<file path="config.mk">
export PLATFORM = ihp-sg13g2
export DESIGN_NAME = uart_transmitter
export DESIGN_NICKNAME = d
export VERILOG_FILES = /design/src/rtl/uart_transmitter.sv
export SDC_FILE = /design/constraint.sdc
export NUM_CORES = 1
export LEC_CHECK = 0
export ABC_AREA = 0
export BUFFER_PORTS_ARGS = -buffer_cell sg13g2_buf_2
export CAP_MARGIN = 15
export CORE_AREA = 25 25 138 141
export DETAILED_ROUTE_END_ITERATION = 16
export DIE_AREA = 0 0 163 166
export PLACE_DENSITY = 0.76
export SLEW_MARGIN = 20
export SYNTH_ARGS = -nofsm -noshare
export SYNTH_HDL_FRONTEND = slang
export SYNTH_SLANG_ARGS = --single-unit
</file>
<file path="constraint.sdc">
create_clock -name clk -period 3.8 [get_ports clk]
set_clock_uncertainty 0.15 [all_clocks]
set_input_delay 0.76 -clock clk [delete_from_list [all_inputs] [get_ports clk]]
set_output_delay 0.76 -clock clk [all_outputs]
set_load 0.005 [all_outputs]
</file>
<file path="src/rtl/uart_transmitter.sv">
// 8N1 UART transmitter fed by a small byte FIFO. Queued bytes leave back-to-back,
// and the serial line plus both status flags come straight from flops.
module uart_transmitter #(
    parameter int comm_clk_frequency = 75000000,
    parameter int baud_rate          = 115200,
    parameter int fifo_depth_log2    = 2
) (
    input  logic       clk,
    input  logic       reset,
    input  logic       rx_new_byte,
    input  logic [7:0] rx_byte,
    output logic       tx_ready,
    output logic       tx_busy,
    output logic       uart_tx
);

    localparam int AW      = fifo_depth_log2;
    localparam int c_depth = 1 << fifo_depth_log2;

    localparam logic [15:0] c_baud_delay = 16'(comm_clk_frequency / baud_rate - 1);
    localparam logic [15:0] c_baud_one   = 16'd1;
    localparam logic [15:0] c_baud_zero  = 16'd0;

    localparam logic [AW:0]   c_count_full = (AW + 1)'(c_depth);
    localparam logic [AW:0]   c_count_zero = (AW + 1)'(0);
    localparam logic [AW:0]   c_count_one  = (AW + 1)'(1);
    localparam logic [AW-1:0] c_ptr_one    = AW'(1);

    localparam logic [1:0] S_IDLE  = 2'd0;
    localparam logic [1:0] S_START = 2'd1;
    localparam logic [1:0] S_DATA  = 2'd2;
    localparam logic [1:0] S_STOP  = 2'd3;

    logic [7:0]    r_mem [c_depth];
    logic [AW-1:0] r_wr_ptr;
    logic [AW-1:0] r_rd_ptr;
    logic [AW:0]   r_count;

    logic [1:0]  r_state;
    logic [15:0] r_baud_cnt;
    logic [2:0]  r_bit_idx;
    logic [7:0]  r_shift;

    logic r_tx;
    logic r_tx_ready;
    logic r_tx_busy;

    logic        w_push;
    logic        w_pop;
    logic        w_fifo_nempty;
    logic        w_bit_end;
    logic [7:0]  w_head;
    logic [AW:0] w_count_nxt;
    logic [1:0]  w_state_nxt;
    logic [15:0] w_baud_nxt;
    logic [2:0]  w_bit_nxt;
    logic [7:0]  w_shift_nxt;
    logic        w_tx_nxt;

    assign w_push        = rx_new_byte & r_tx_ready;
    assign w_fifo_nempty = (r_count != c_count_zero);
    assign w_bit_end     = (r_baud_cnt == c_baud_delay);
    assign w_head        = r_mem[r_rd_ptr];

    // Framing state machine; a pop happens from IDLE or on the last STOP cycle.
    always_comb begin
        w_state_nxt = r_state;
        w_baud_nxt  = r_baud_cnt;
        w_bit_nxt   = r_bit_idx;
        w_shift_nxt = r_shift;
        w_pop       = 1'b0;
        case (r_state)
            S_IDLE: begin
                w_baud_nxt = c_baud_zero;
                if (w_fifo_nempty) begin
                    w_pop       = 1'b1;
                    w_shift_nxt = w_head;
                    w_state_nxt = S_START;
                end else begin
                    w_state_nxt = S_IDLE;
                end
            end
            S_START: begin
                if (w_bit_end) begin
                    w_baud_nxt  = c_baud_zero;
                    w_bit_nxt   = 3'd0;
                    w_state_nxt = S_DATA;
                end else begin
                    w_baud_nxt = r_baud_cnt + c_baud_one;
                end
            end
            S_DATA: begin
                if (w_bit_end) begin
                    w_baud_nxt  = c_baud_zero;
                    w_shift_nxt = {1'b0, r_shift[7:1]};
                    if (r_bit_idx == 3'd7) begin
                        w_state_nxt = S_STOP;
                    end else begin
                        w_bit_nxt = r_bit_idx + 3'd1;
                    end
                end else begin
                    w_baud_nxt = r_baud_cnt + c_baud_one;
                end
            end
            S_STOP: begin
                if (w_bit_end) begin
                    w_baud_nxt = c_baud_zero;
                    // Chain straight into the next start bit so frames abut.
                    if (w_fifo_nempty) begin
                        w_pop       = 1'b1;
                        w_shift_nxt = w_head;
                        w_state_nxt = S_START;
                    end else begin
                        w_state_nxt = S_IDLE;
                    end
                end else begin
                    w_baud_nxt = r_baud_cnt + c_baud_one;
                end
            end
            default: begin
                w_state_nxt = S_IDLE;
                w_baud_nxt  = c_baud_zero;
            end
        endcase
    end

    // FIFO occupancy after this edge's push and pop.
    always_comb begin
        case ({w_push, w_pop})
            2'b10:   w_count_nxt = r_count + c_count_one;
            2'b01:   w_count_nxt = r_count - c_count_one;
            default: w_count_nxt = r_count;
        endcase
    end

    // Line level for the state being entered, so uart_tx can be a plain flop.
    always_comb begin
        case (w_state_nxt)
            S_START: w_tx_nxt = 1'b0;
            S_DATA:  w_tx_nxt = w_shift_nxt[0];
            default: w_tx_nxt = 1'b1;
        endcase
    end

    // FIFO storage; contents need no reset because the pointers define validity.
    always_ff @(posedge clk) begin
        if (w_push) begin
            r_mem[r_wr_ptr] <= rx_byte;
        end
    end

    // FIFO pointers and occupancy.
    always_ff @(posedge clk) begin
        if (reset) begin
            r_wr_ptr <= '0;
            r_rd_ptr <= '0;
            r_count  <= c_count_zero;
        end else begin
            if (w_push) begin
                r_wr_ptr <= r_wr_ptr + c_ptr_one;
            end
            if (w_pop) begin
                r_rd_ptr <= r_rd_ptr + c_ptr_one;
            end
            r_count <= w_count_nxt;
        end
    end

    // Framing state, baud counter, bit index and shift register.
    always_ff @(posedge clk) begin
        if (reset) begin
            r_state    <= S_IDLE;
            r_baud_cnt <= c_baud_zero;
            r_bit_idx  <= 3'd0;
            r_shift    <= 8'd0;
        end else begin
            r_state    <= w_state_nxt;
            r_baud_cnt <= w_baud_nxt;
            r_bit_idx  <= w_bit_nxt;
            r_shift    <= w_shift_nxt;
        end
    end

    // Registered line and status outputs, computed from next-state values.
    always_ff @(posedge clk) begin
        if (reset) begin
            r_tx       <= 1'b1;
            r_tx_ready <= 1'b1;
            r_tx_busy  <= 1'b0;
        end else begin
            r_tx       <= w_tx_nxt;
            r_tx_ready <= (w_count_nxt != c_count_full);
            r_tx_busy  <= (w_state_nxt != S_IDLE) | (w_count_nxt != c_count_zero);
        end
    end

    assign uart_tx  = r_tx;
    assign tx_ready = r_tx_ready;
    assign tx_busy  = r_tx_busy;

endmodule

</file>
==> out/results.txt, run 1 <==
Drt first-iter violations -> 163
Yosys warns -> 1
Post-Syn Instances -> 345
Total Wirelength -> 9890 µm
Initial antenna violation count -> 0
Power Density -> 331 nW/µm²
Maximum vdd drop -> 5430 µV
Detailed-route via count -> 2,648
Share of post-route cells with drive strength above 1 -> 8.50%
Min-delay worst type -> reg -> reg
Startpoint types -> primary input
CP max FO -> 8
Antenna fix cells -> 0
Filler cells -> 646
Flops & latches, synth -> 73
Initial Util -> 53.2%
Setup-failing EPs final -> 0
Largest net degree at the start of global routing -> 17
Metal3 routed WL -> 4230 µm
Largest family of logic cells by synthesized area -> simple AND/OR/NAND/NOR gates
Type of element capturing the critical path -> flip-flop
Fmax -> 569 MHz
Arr. time, crit path -> 1.82 ns
CTS tree -> done
Routability Congestion -> 0.464
Area Growth Syn to Fin -> 14.0%
Antenna-violating nets left -> 0
Pre-Repair DR Iteration Count -> 4
Total negative slack -> 0 ns
Hold Fails Final Rpt -> 0
Via density -> 5.92
Die span in y -> 166 µm
Total CTS buffers -> 17
Sequential area share after synthesis -> 52.7%
WP data required -> 3.86 ns
Post-CTS Hold Buffers -> 0
Final Max Tran Viols -> 0
Final min period -> 1.76 ns
Die W -> 163 µm
Vias in the first global route -> 2,670
Clock transition at the registers of the reported paths -> 0.03 ns
Worst-Skew Late Latency -> 0.33 ns
# DRC -> 0
Period utilization -> 46.2%
Metal2 WL -> 5320 µm
Mapped Area -> 6780 µm²
Max_slew headroom -> 80.5%
# resized after CTS -> 0
Failing checks -> max-fanout violations
Slew @ Worst Pin -> 0.488 ns
Row count -> 30
Tap Count -> 0
P_leak -> 350 nW
I/O pin total -> 14
Global Route Usage Sum -> 5.35%
Critical setup path kind -> in -> reg
Status -> complete, but fails checks
Synthesized area per cell -> 19.7 µm²
Post-DP HPWL -> 7360 µm
Wire length per cell -> 22.1 µm
Synth unique cells -> 36
Simple-gate share of the synthesized area -> 17.0%
Pins over their fanout limit -> 1
First-pass GRT wire length -> 16,600 µm
Max Cap Viol -> 0
Total Die Area -> 27,100 µm²
Fraction of synthesized area in multiplexers -> 13.3%
Metal4 routed WL -> 344 µm
Fin nets -> 453
Root Driver -> buf_4
Final WS setup -> 2.04 ns
XOR/XNOR Fraction of Synth Area -> 4.49%
Compound-cell area share of the yosys netlist -> 8.26%
RSZ-0062 raised after global routing -> false
Sink Count -> 73
Post-CTS Setup Inserts -> 0
H-tree Lvls -> 4
CORE AREA -> 12,700 µm²
Clk buf depth -> 2
Number of port buffers -> 13
Gr ovfl total -> 0
Setup Slack @ Placement -> 1.70 ns
routing by layer:
| metal | track usage, % | share of wire, % | vias up |
|---|---|---|---|
| Metal4 | 0 | 3.5 | 0 |
| Metal5 | 0 | 0 | - |
| Metal1 | - | - | 1418 |
| Metal3 | 7.98 | 43 | 83 |
| Metal2 | 14.0 | 54 | 1147 |
worst max-delay path: stages:
cell     delay (ns)
buf_2          0.06
and2_1         0.19
nand2_1        0.14
nor2_1         0.40
mux2_1         0.26
stage by stage:
stage / power (mW) / cell area [µm²] / util, % / instances / hold WS [ns]
after floorplan: 1.92 / 7300 / - / 417 / 0.124
after global placement: 2.01 / 7300 / 57.3 / 423 / 0.142
after detailed placement: 2.04 / 7300 / 57.3 / 423 / 0.151
after CTS: 2.58 / 7730 / 60.7 / 447 / 0.160
after global routing: 2.70 / 7730 / 60.7 / 447 / 0.177
final: 2.56 / 7730 / 60.7 / 447 / 0.162
sequential cells by signal (all words and copies together), names as in the netlist, 2 cells and up, named ones only:
signal,count
r_shift,8
r_baud_cnt,16
r_mem,32
r_state,2
r_count,3
r_bit_idx,3
r_wr_ptr,2
r_rd_ptr,2
kinds of logic (layout without fill, tap and decap cells):
group / after synthesis / count (layout)
buf+inv: 31 / 61
compound gates: 53 / 53
mux: 41 / 41
simple gates: 125 / 125
other cells: 1 / 73
flops: 73 / 73
xor+xnor: 21 / 21
Yosys cell counts:
cell type	instances	area, µm²
a21o_1	6	76.2
a21oi_1	19	172
a21oi_2	1	14.5
a221oi_1	7	102
a22oi_1	8	86.8
and2_1	5	45.4
and3_1	4	50.8
and4_1	6	87.1
and4_2	1	16.3
buf_1	9	65.3
buf_2	8	72.6
buf_4	1	14.5
buf_8	3	70.8
dfrbpq_1	73	3580
inv_1	10	54.4
mux2_1	33	599
mux4_1	8	305
nand2_1	23	167
nand2b_1	3	27.2
nand3_1	12	109
nand3b_1	3	38.1
nand4_1	7	76.2
nor2_1	40	290
nor2_2	1	10.9
nor2b_1	5	45.4
nor2b_2	1	12.7
nor3_1	4	36.3
nor3_2	3	49.0
nor4_1	2	21.8
nor4_2	1	21.8
o21ai_1	12	109
or2_1	1	9.07
or3_1	3	38.1
tiehi	1	7.26
xnor2_1	12	174
xor2_1	9	131
final cells by class:
| class | instances | area [µm²] | area share, % |
|---|---|---|---|
| clock buffer | 17 | 392 | 5.07 |
| clock inverter | 7 | 38.1 | 0.493 |
| inverter | 10 | 54.4 | 0.704 |
| multi-input combinational | 240 | 2920 | 37.8 |
| sequential | 73 | 3580 | 46.3 |
| tie | 73 | 530 | 6.85 |
| timing repair buffer | 27 | 220 | 2.84 |
cell usage in the layout, fill, tap and decap left out, types with 4 or more instances in the layout:
cell type	count
a21o_1	6
a21oi_1	19
a221oi_1	7
a22oi_1	8
and2_1	5
and3_1	4
and4_1	6
buf_1	14
buf_2	13
buf_8	16
dfrbpq_1	73
inv_1	17
mux2_1	33
mux4_1	8
nand2_1	23
nand3_1	12
nand4_1	7
nor2_1	40
nor2b_1	5
nor3_1	4
o21ai_1	12
tiehi	73
xnor2_1	12
xor2_1	9
path summary, 6_finish.rpt:
path	startpoint	end	slack [ns]	depth (start not counted)
worst max-delay path	rx_new_byte	r_mem[1][1]$_DFFE_PP_	2.04	5
worst min-delay path	r_shift[3]$_SDFFE_PP0P_	r_shift[2]$_SDFFE_PP0P_	0.16	2
worst max register to register	r_baud_cnt[13]$_SDFF_PP0_	r_shift[4]$_SDFFE_PP0P_	2.13	8
worst min register to register	r_shift[3]$_SDFFE_PP0P_	r_shift[2]$_SDFFE_PP0P_	0.16	2
power breakdown:
part	switching (mW)	internal [mW]	total [mW]
registers	0.110	1.37	1.48
clock network	0.205	0.322	0.528
logic	0.254	0.302	0.556
total	0.569	1.99	2.56
No activity file was read; power rests on OpenSTA's default activity.
==> inputs of run 2 (changes only) <==
- PLACE_DENSITY: 0.76 -> 0.79
- clock period: 3.8 -> 1.6 ns (I/O delays scaled with it)
==> run 2 against run 1 <==
  * Non-clock buffer count grew 18
  * Core utilization grew 1.5 points
  * Sequential share of layout area shrank 1.1 points
  * Final cell count grew 4.0%
  * Highest routed layer unchanged
  * Worst setup slack lost 2.0 ns
  * Largest cell class unchanged
  * Clock power grew 140%
  * Total power grew 140%
  * Sequential power grew 140%
  * First-iteration DRC count shrank 26%
  * The flow still finishes with violations (max-fanout violations)
  * Routed wire length grew 5.4%
==> out/results.txt, run 2 (synthesis results as in run 1) <==
Status -> complete, but fails checks
Failing checks -> max-fanout violations
# DRC -> 0
Worst r2r dst -> r_shift[2]$_SDFFE_PP0P_
Gr ovfl total -> 0
Post-DP HPWL -> 7720 µm
Share of post-route cells with drive strength above 1 -> 10.5%
Power Density -> 776 nW/µm²
Leading cell types in the layout, fill and taps excluded -> 73 x dfrbpq_1, 73 x tiehi, 40 x nor2_1
Final Max Tran Viols -> 0
Gate power share -> 23.0%
Clk buf depth -> 2
Reg2Reg Setup Slack -> 0.07 ns
Antenna-violating nets left -> 0
NetSw -> 1.38 mW
Initial antenna violation count -> 0
Slew @ Worst Pin -> 0.506 ns
Hold Startpoint -> rx_byte[5]
RR Startpoint -> r_baud_cnt[13]$_SDFF_PP0_
First-pass GRT wire length -> 17,200 µm
Area Growth Syn to Fin -> 16.8%
Flip-flop count of the largest register after layout -> 32
Clock share of power -> 20.4%
Hold Fails Final Rpt -> 0
Hold depth -> 2
Arr. time, crit path -> 1.57 ns
Fin util -> 62.2%
Fin nets -> 471
Crit path buf inv count -> 1
Via density -> 5.77
Die span in y -> 166 µm
Fmax -> 653 MHz
Total power draw -> 6.15 mW
Sink Count -> 73
Tap Count -> 0
Hold endpoint -> r_mem[1][5]$_DFFE_PP_
Detailed-route via count -> 2,683
Period utilization -> 95.7%
Root Driver -> buf_4
Antenna fix cells -> 0
Largest net degree at the start of global routing -> 17
Vias in the first global route -> 2,785
Clock transition at the registers of the reported paths -> 0.03 ns
Crit-path cells -> nor4_2 -> nand3_1 -> buf_4 -> nor2_2 -> and2_1 -> nand2_1 -> a221oi_1
CP max FO -> 8
Maximum vdd drop -> 5540 µV
Total Die Area -> 27,100 µm²
Biggest regs -> r_mem: 32 flops, r_baud_cnt: 16 flops, r_shift: 8 flops
Routability Congestion -> 0.466
Switching Fraction -> 22.4%
Internal power -> 4.77 mW
Total Wirelength -> 10,400 µm
Most flops, register -> r_mem
Wire length per cell -> 22.4 µm
Initial Util -> 53.2%
Drt first-iter violations -> 121
Max Cap Viol -> 0
Max_slew headroom -> 79.8%
Sequential power share -> 56.5%
CP Depth -> 7
Critical setup path kind -> reg -> reg
WP data required -> 1.64 ns
Type of element capturing the critical path -> flip-flop
Die W -> 163 µm
H-tree Lvls -> 4
Global Route Usage Sum -> 5.51%
Final min period -> 1.53 ns
I/O pin total -> 14
P_leak -> 343 nW
Slowest-stage cell, CP -> and2_1
FF-to-FF path depth -> 7
Min-delay worst type -> in -> reg
Pre-Repair DR Iteration Count -> 4
Slowest stage delay, CP -> 0.24 ns
Startpoint types -> flip-flop
Setup-failing EPs final -> 0
CTS tree -> done
Pins over their fanout limit -> 1
Number of port buffers -> 13
Row count -> 30
Worst-Skew Late Latency -> 0.34 ns
Total CTS buffers -> 17
CORE AREA -> 12,700 µm²
CP delay by family, top -> simple AND/OR/NAND/NOR gates
run 2: final cells by class:
cell class | count | area (µm²)
Clock buffer | 17 | 392
Timing Repair Buffer | 45 | 399
Inverter | 10 | 54.4
Fill cell | 636 | 4820
Sequential cell | 73 | 3580
Clock inverter | 7 | 38.1
Multi-Input combinational cell | 240 | 2930
Tie cell | 73 | 530
run 2: power by group through the flow:
stage               clock (mW)  sequential (mW)  combinational, mW
detailed placement           0             3.51               1.39
CTS                       1.29             3.48               1.40
finish                    1.25             3.48               1.42
floorplan                    0             3.40               1.17
global route              1.38             3.53               1.57
global placement             0             3.48               1.34
run 2: per-stage QoR:
stage | hold slack (ns) | TNS, ns | instances | cell area, µm² | worst slack, ns
after floorplan | 0.124 | 0 | 417 | 7300 | 0.179
after CTS | 0.0307 | 0 | 462 | 7870 | 0.0365
after global placement | 0.142 | 0 | 437 | 7420 | 0.0931
final | 0.0492 | 0 | 465 | 7920 | 0.0681
after detailed placement | 0.143 | 0 | 437 | 7420 | 0.0601
after global routing | 0.0164 | -0.130 | 465 | 7920 | -0.0427
run 2: worst max path at each step:
stage	end	slack, ns	startpoint
final	r_shift[2]$_SDFFE_PP0P_	0.07	r_baud_cnt[13]$_SDFF_PP0_
after global routing	r_shift[4]$_SDFFE_PP0P_	-0.04	r_baud_cnt[3]$_SDFF_PP0_
after CTS	r_rd_ptr[1]$_SDFFE_PP0P_	0.04	r_baud_cnt[13]$_SDFF_PP0_
after detailed placement	r_rd_ptr[1]$_SDFFE_PP0P_	0.06	r_baud_cnt[13]$_SDFF_PP0_
after global placement	flip-flop	0.09	r_baud_cnt[13]$_SDFF_PP0_
after floorplan	tx_ready$_SDFF_PP1_	0.18	r_baud_cnt[1]$_SDFF_PP0_
run 2: per-layer routing:
| layer | part of all wire [%] | GRT usage, % | routed length, µm | up-vias |
|---|---|---|---|---|
| Metal5 | 0 | 0 | 0 | - |
| Metal4 | 3.6 | 0.131 | 378 | 0 |
| Metal3 | 41 | 8.40 | 4290 | 62 |
| Metal2 | 55 | 14.1 | 5750 | 1170 |
| Metal1 | - | - | - | 1451 |
run 2: worst register-to-register path, delay by kind of cell, from the launching register on:
kind,cells,stage delay (ns)
AO/OA/AOI/OAI,1,0.14
flip-flops,1,0.22
AND/OR/NAND/NOR,5,0.76
buffers and inverters,1,0.11
run 2: what timing repair did:
action	CTS	global route
endpoints found under the setup margin	0	14
gates resized for setup	0	2
hold buffers	1	0
hold endpoints to repair	1	0
setup buffers	0	3
==> inputs of run 3 (changes only) <==
- CORE_AREA: 25 25 138 141 -> 25 25 126 154
- DIE_AREA: 0 0 163 166 -> 0 0 151 179
==> run 3 against run 2 <==
  * The run still ends with max-fanout violations unresolved
  * Routed wire length is 2.8% lower
  * Fmax fell by 0.49%
  * Die area decreased by 0.11%
  * Core utilization increased by 0.83 points
  * Hold slack got worse by 0.037 ns
  * Combinational power barely moved
  * Sequential cell count stayed put
  * Via count increased by 2.0%
  * Worst setup slack got worse by 0.0076 ns
  * Final area down 0.44%
  * Final cell count did not move
  * Critical endpoint is now r_shift[1]$_SDFFE_PP0P_
  * Largest power group unchanged
==> out/results.txt, run 3 (synthesis results as in run 1) <==
Antenna fix cells -> 0
Post-DP HPWL -> 7430 µm
First-pass GRT wire length -> 16,700 µm
Routability Congestion -> 0.443
Gate power share -> 22.9%
Failing checks -> max-fanout violations
Max_slew headroom -> 79.3%
Total negative slack -> 0 ns
Final Max Tran Viols -> 0
Cell area after layout -> 7890 µm²
Setup-failing EPs final -> 0
Crit-path most repeated cell -> buf_1
Max Cap Viol -> 0
Sequential power share -> 56.6%
Row count -> 33
Final WS setup -> 0.0606 ns
Final cell count without fillers -> 465
Crit path buf inv count -> 2
Fin util -> 63.0%
Storage element area -> 3580 µm²
Slowest stage delay, CP -> 0.24 ns
Clock transition at the registers of the reported paths -> 0.03 ns
Maximum vdd drop -> 20,200 µV
Total Wirelength -> 10,100 µm
Largest net degree at the start of global routing -> 17
Share of post-route cells with drive strength above 1 -> 9.89%
Die span in y -> 179 µm
Slowest-stage cell, CP -> nor3_2
Initial Util -> 54.2%
Post-CTS Hold Buffers -> 0
Pins over their fanout limit -> 1
Placed standard-cell area -> 7420 µm²
CORE AREA -> 12,500 µm²
Placed cells -> 437
Final min period -> 1.54 ns
Antenna-violating nets left -> 0
CTS tree -> done
Switching Fraction -> 22.5%
Root Driver -> buf_4
Crit-path cells -> nor2b_2 -> nand4_1 -> nor3_2 -> buf_1 -> buf_1 -> a21oi_1 -> o21ai_1 -> a221oi_1
Leading cell types in the layout, fill and taps excluded -> 73 x dfrbpq_1, 73 x tiehi, 40 x nor2_1
Arr. time, crit path -> 1.58 ns
Area Growth Syn to Fin -> 16.3%
Tap Count -> 0
# DRC -> 0
Min Hold Slack -> 0.0124 ns
Number of port buffers -> 13
Pre-Repair DR Iteration Count -> 4
Setup Slack @ Placement -> 0.0235 ns
WP data required -> 1.64 ns
Type of element capturing the critical path -> flip-flop
Area of the multi-input gates -> 2920 µm²
Worst-Skew Late Latency -> 0.34 ns
Via density -> 5.89
P_leak -> 326 nW
Power Density -> 779 nW/µm²
Most flops, register -> r_mem
Initial antenna violation count -> 0
Setup crit start -> r_baud_cnt[1]$_SDFF_PP0_
Fmax -> 650 MHz
NetSw -> 1.38 mW
Hold Fails Final Rpt -> 0
Vias in the first global route -> 2,740
Min-delay worst type -> in -> reg
Total power draw -> 6.14 mW
I/O pin total -> 14
Hold Startpoint -> reset
Filler cells -> 635
Critical setup path kind -> reg -> reg
Total CTS buffers -> 17
Sink Count -> 73
Global Route Usage Sum -> 5.52%
Total Die Area -> 27,000 µm²
Die W -> 151 µm
CP delay by family, top -> simple AND/OR/NAND/NOR gates
Gr ovfl total -> 0
Clk buf depth -> 2
Clock share of power -> 20.5%
Startpoint types -> flip-flop
RR Startpoint -> r_baud_cnt[1]$_SDFF_PP0_
Detailed-route via count -> 2,737
Wire length per cell -> 21.8 µm
H-tree Lvls -> 4
Internal power -> 4.76 mW
Fin nets -> 471
Slew @ Worst Pin -> 0.520 ns
Flip-flop count of the largest register after layout -> 32
Drt first-iter violations -> 126
Period utilization -> 96.2%
Status -> complete, but fails checks
Biggest regs -> r_mem: 32 flops, r_baud_cnt: 16 flops, r_shift: 8 flops
CP max FO -> 6
[run 3: cell type report]
cell class	instances	area share, %
clock buffer	17	4.97
clock inverter	7	0.483
sequential	73	45.3
timing repair buffer	45	4.76
inverter	10	0.690
tie	73	6.72
multi-input combinational	240	37.0
[run 3: metal layers]
| layer | routed length (µm) | track usage, % | vias to the layer above |
|---|---|---|---|
| Metal5 | 8 | 0 | - |
| Metal3 | 3990 | 7.91 | 76 |
| Metal1 | - | - | 1455 |
| Metal4 | 304 | 0.171 | 2 |
| Metal2 | 5820 | 14.8 | 1204 |
[run 3: power groups by stage]
stage	Sequential [mW]	Clock (mW)	Combinational [mW]
after CTS	3.48	1.28	1.40
after global routing	3.52	1.36	1.54
after floorplan	3.40	0	1.17
after detailed placement	3.50	0	1.38
final	3.48	1.26	1.41
after global placement	3.48	0	1.34
[run 3: worst paths after layout]
kind / end / slack [ns] / depth (start not counted)
min: r_bit_idx[1]$_SDFFE_PP0P_ / 0.01 / 2
min reg2reg: r_bit_idx[2]$_SDFFE_PP0P_ / 0.16 / 2
max reg2reg: r_shift[1]$_SDFFE_PP0P_ / 0.06 / 8
max: r_shift[1]$_SDFFE_PP0P_ / 0.06 / 8
[run 3: timing repair]
| action | 4_1_cts | 5_1_grt |
|---|---|---|
| endpoints found under the setup margin | 0 | 15 |
| gates resized for setup | 0 | 2 |
| setup buffers | 0 | 4 |
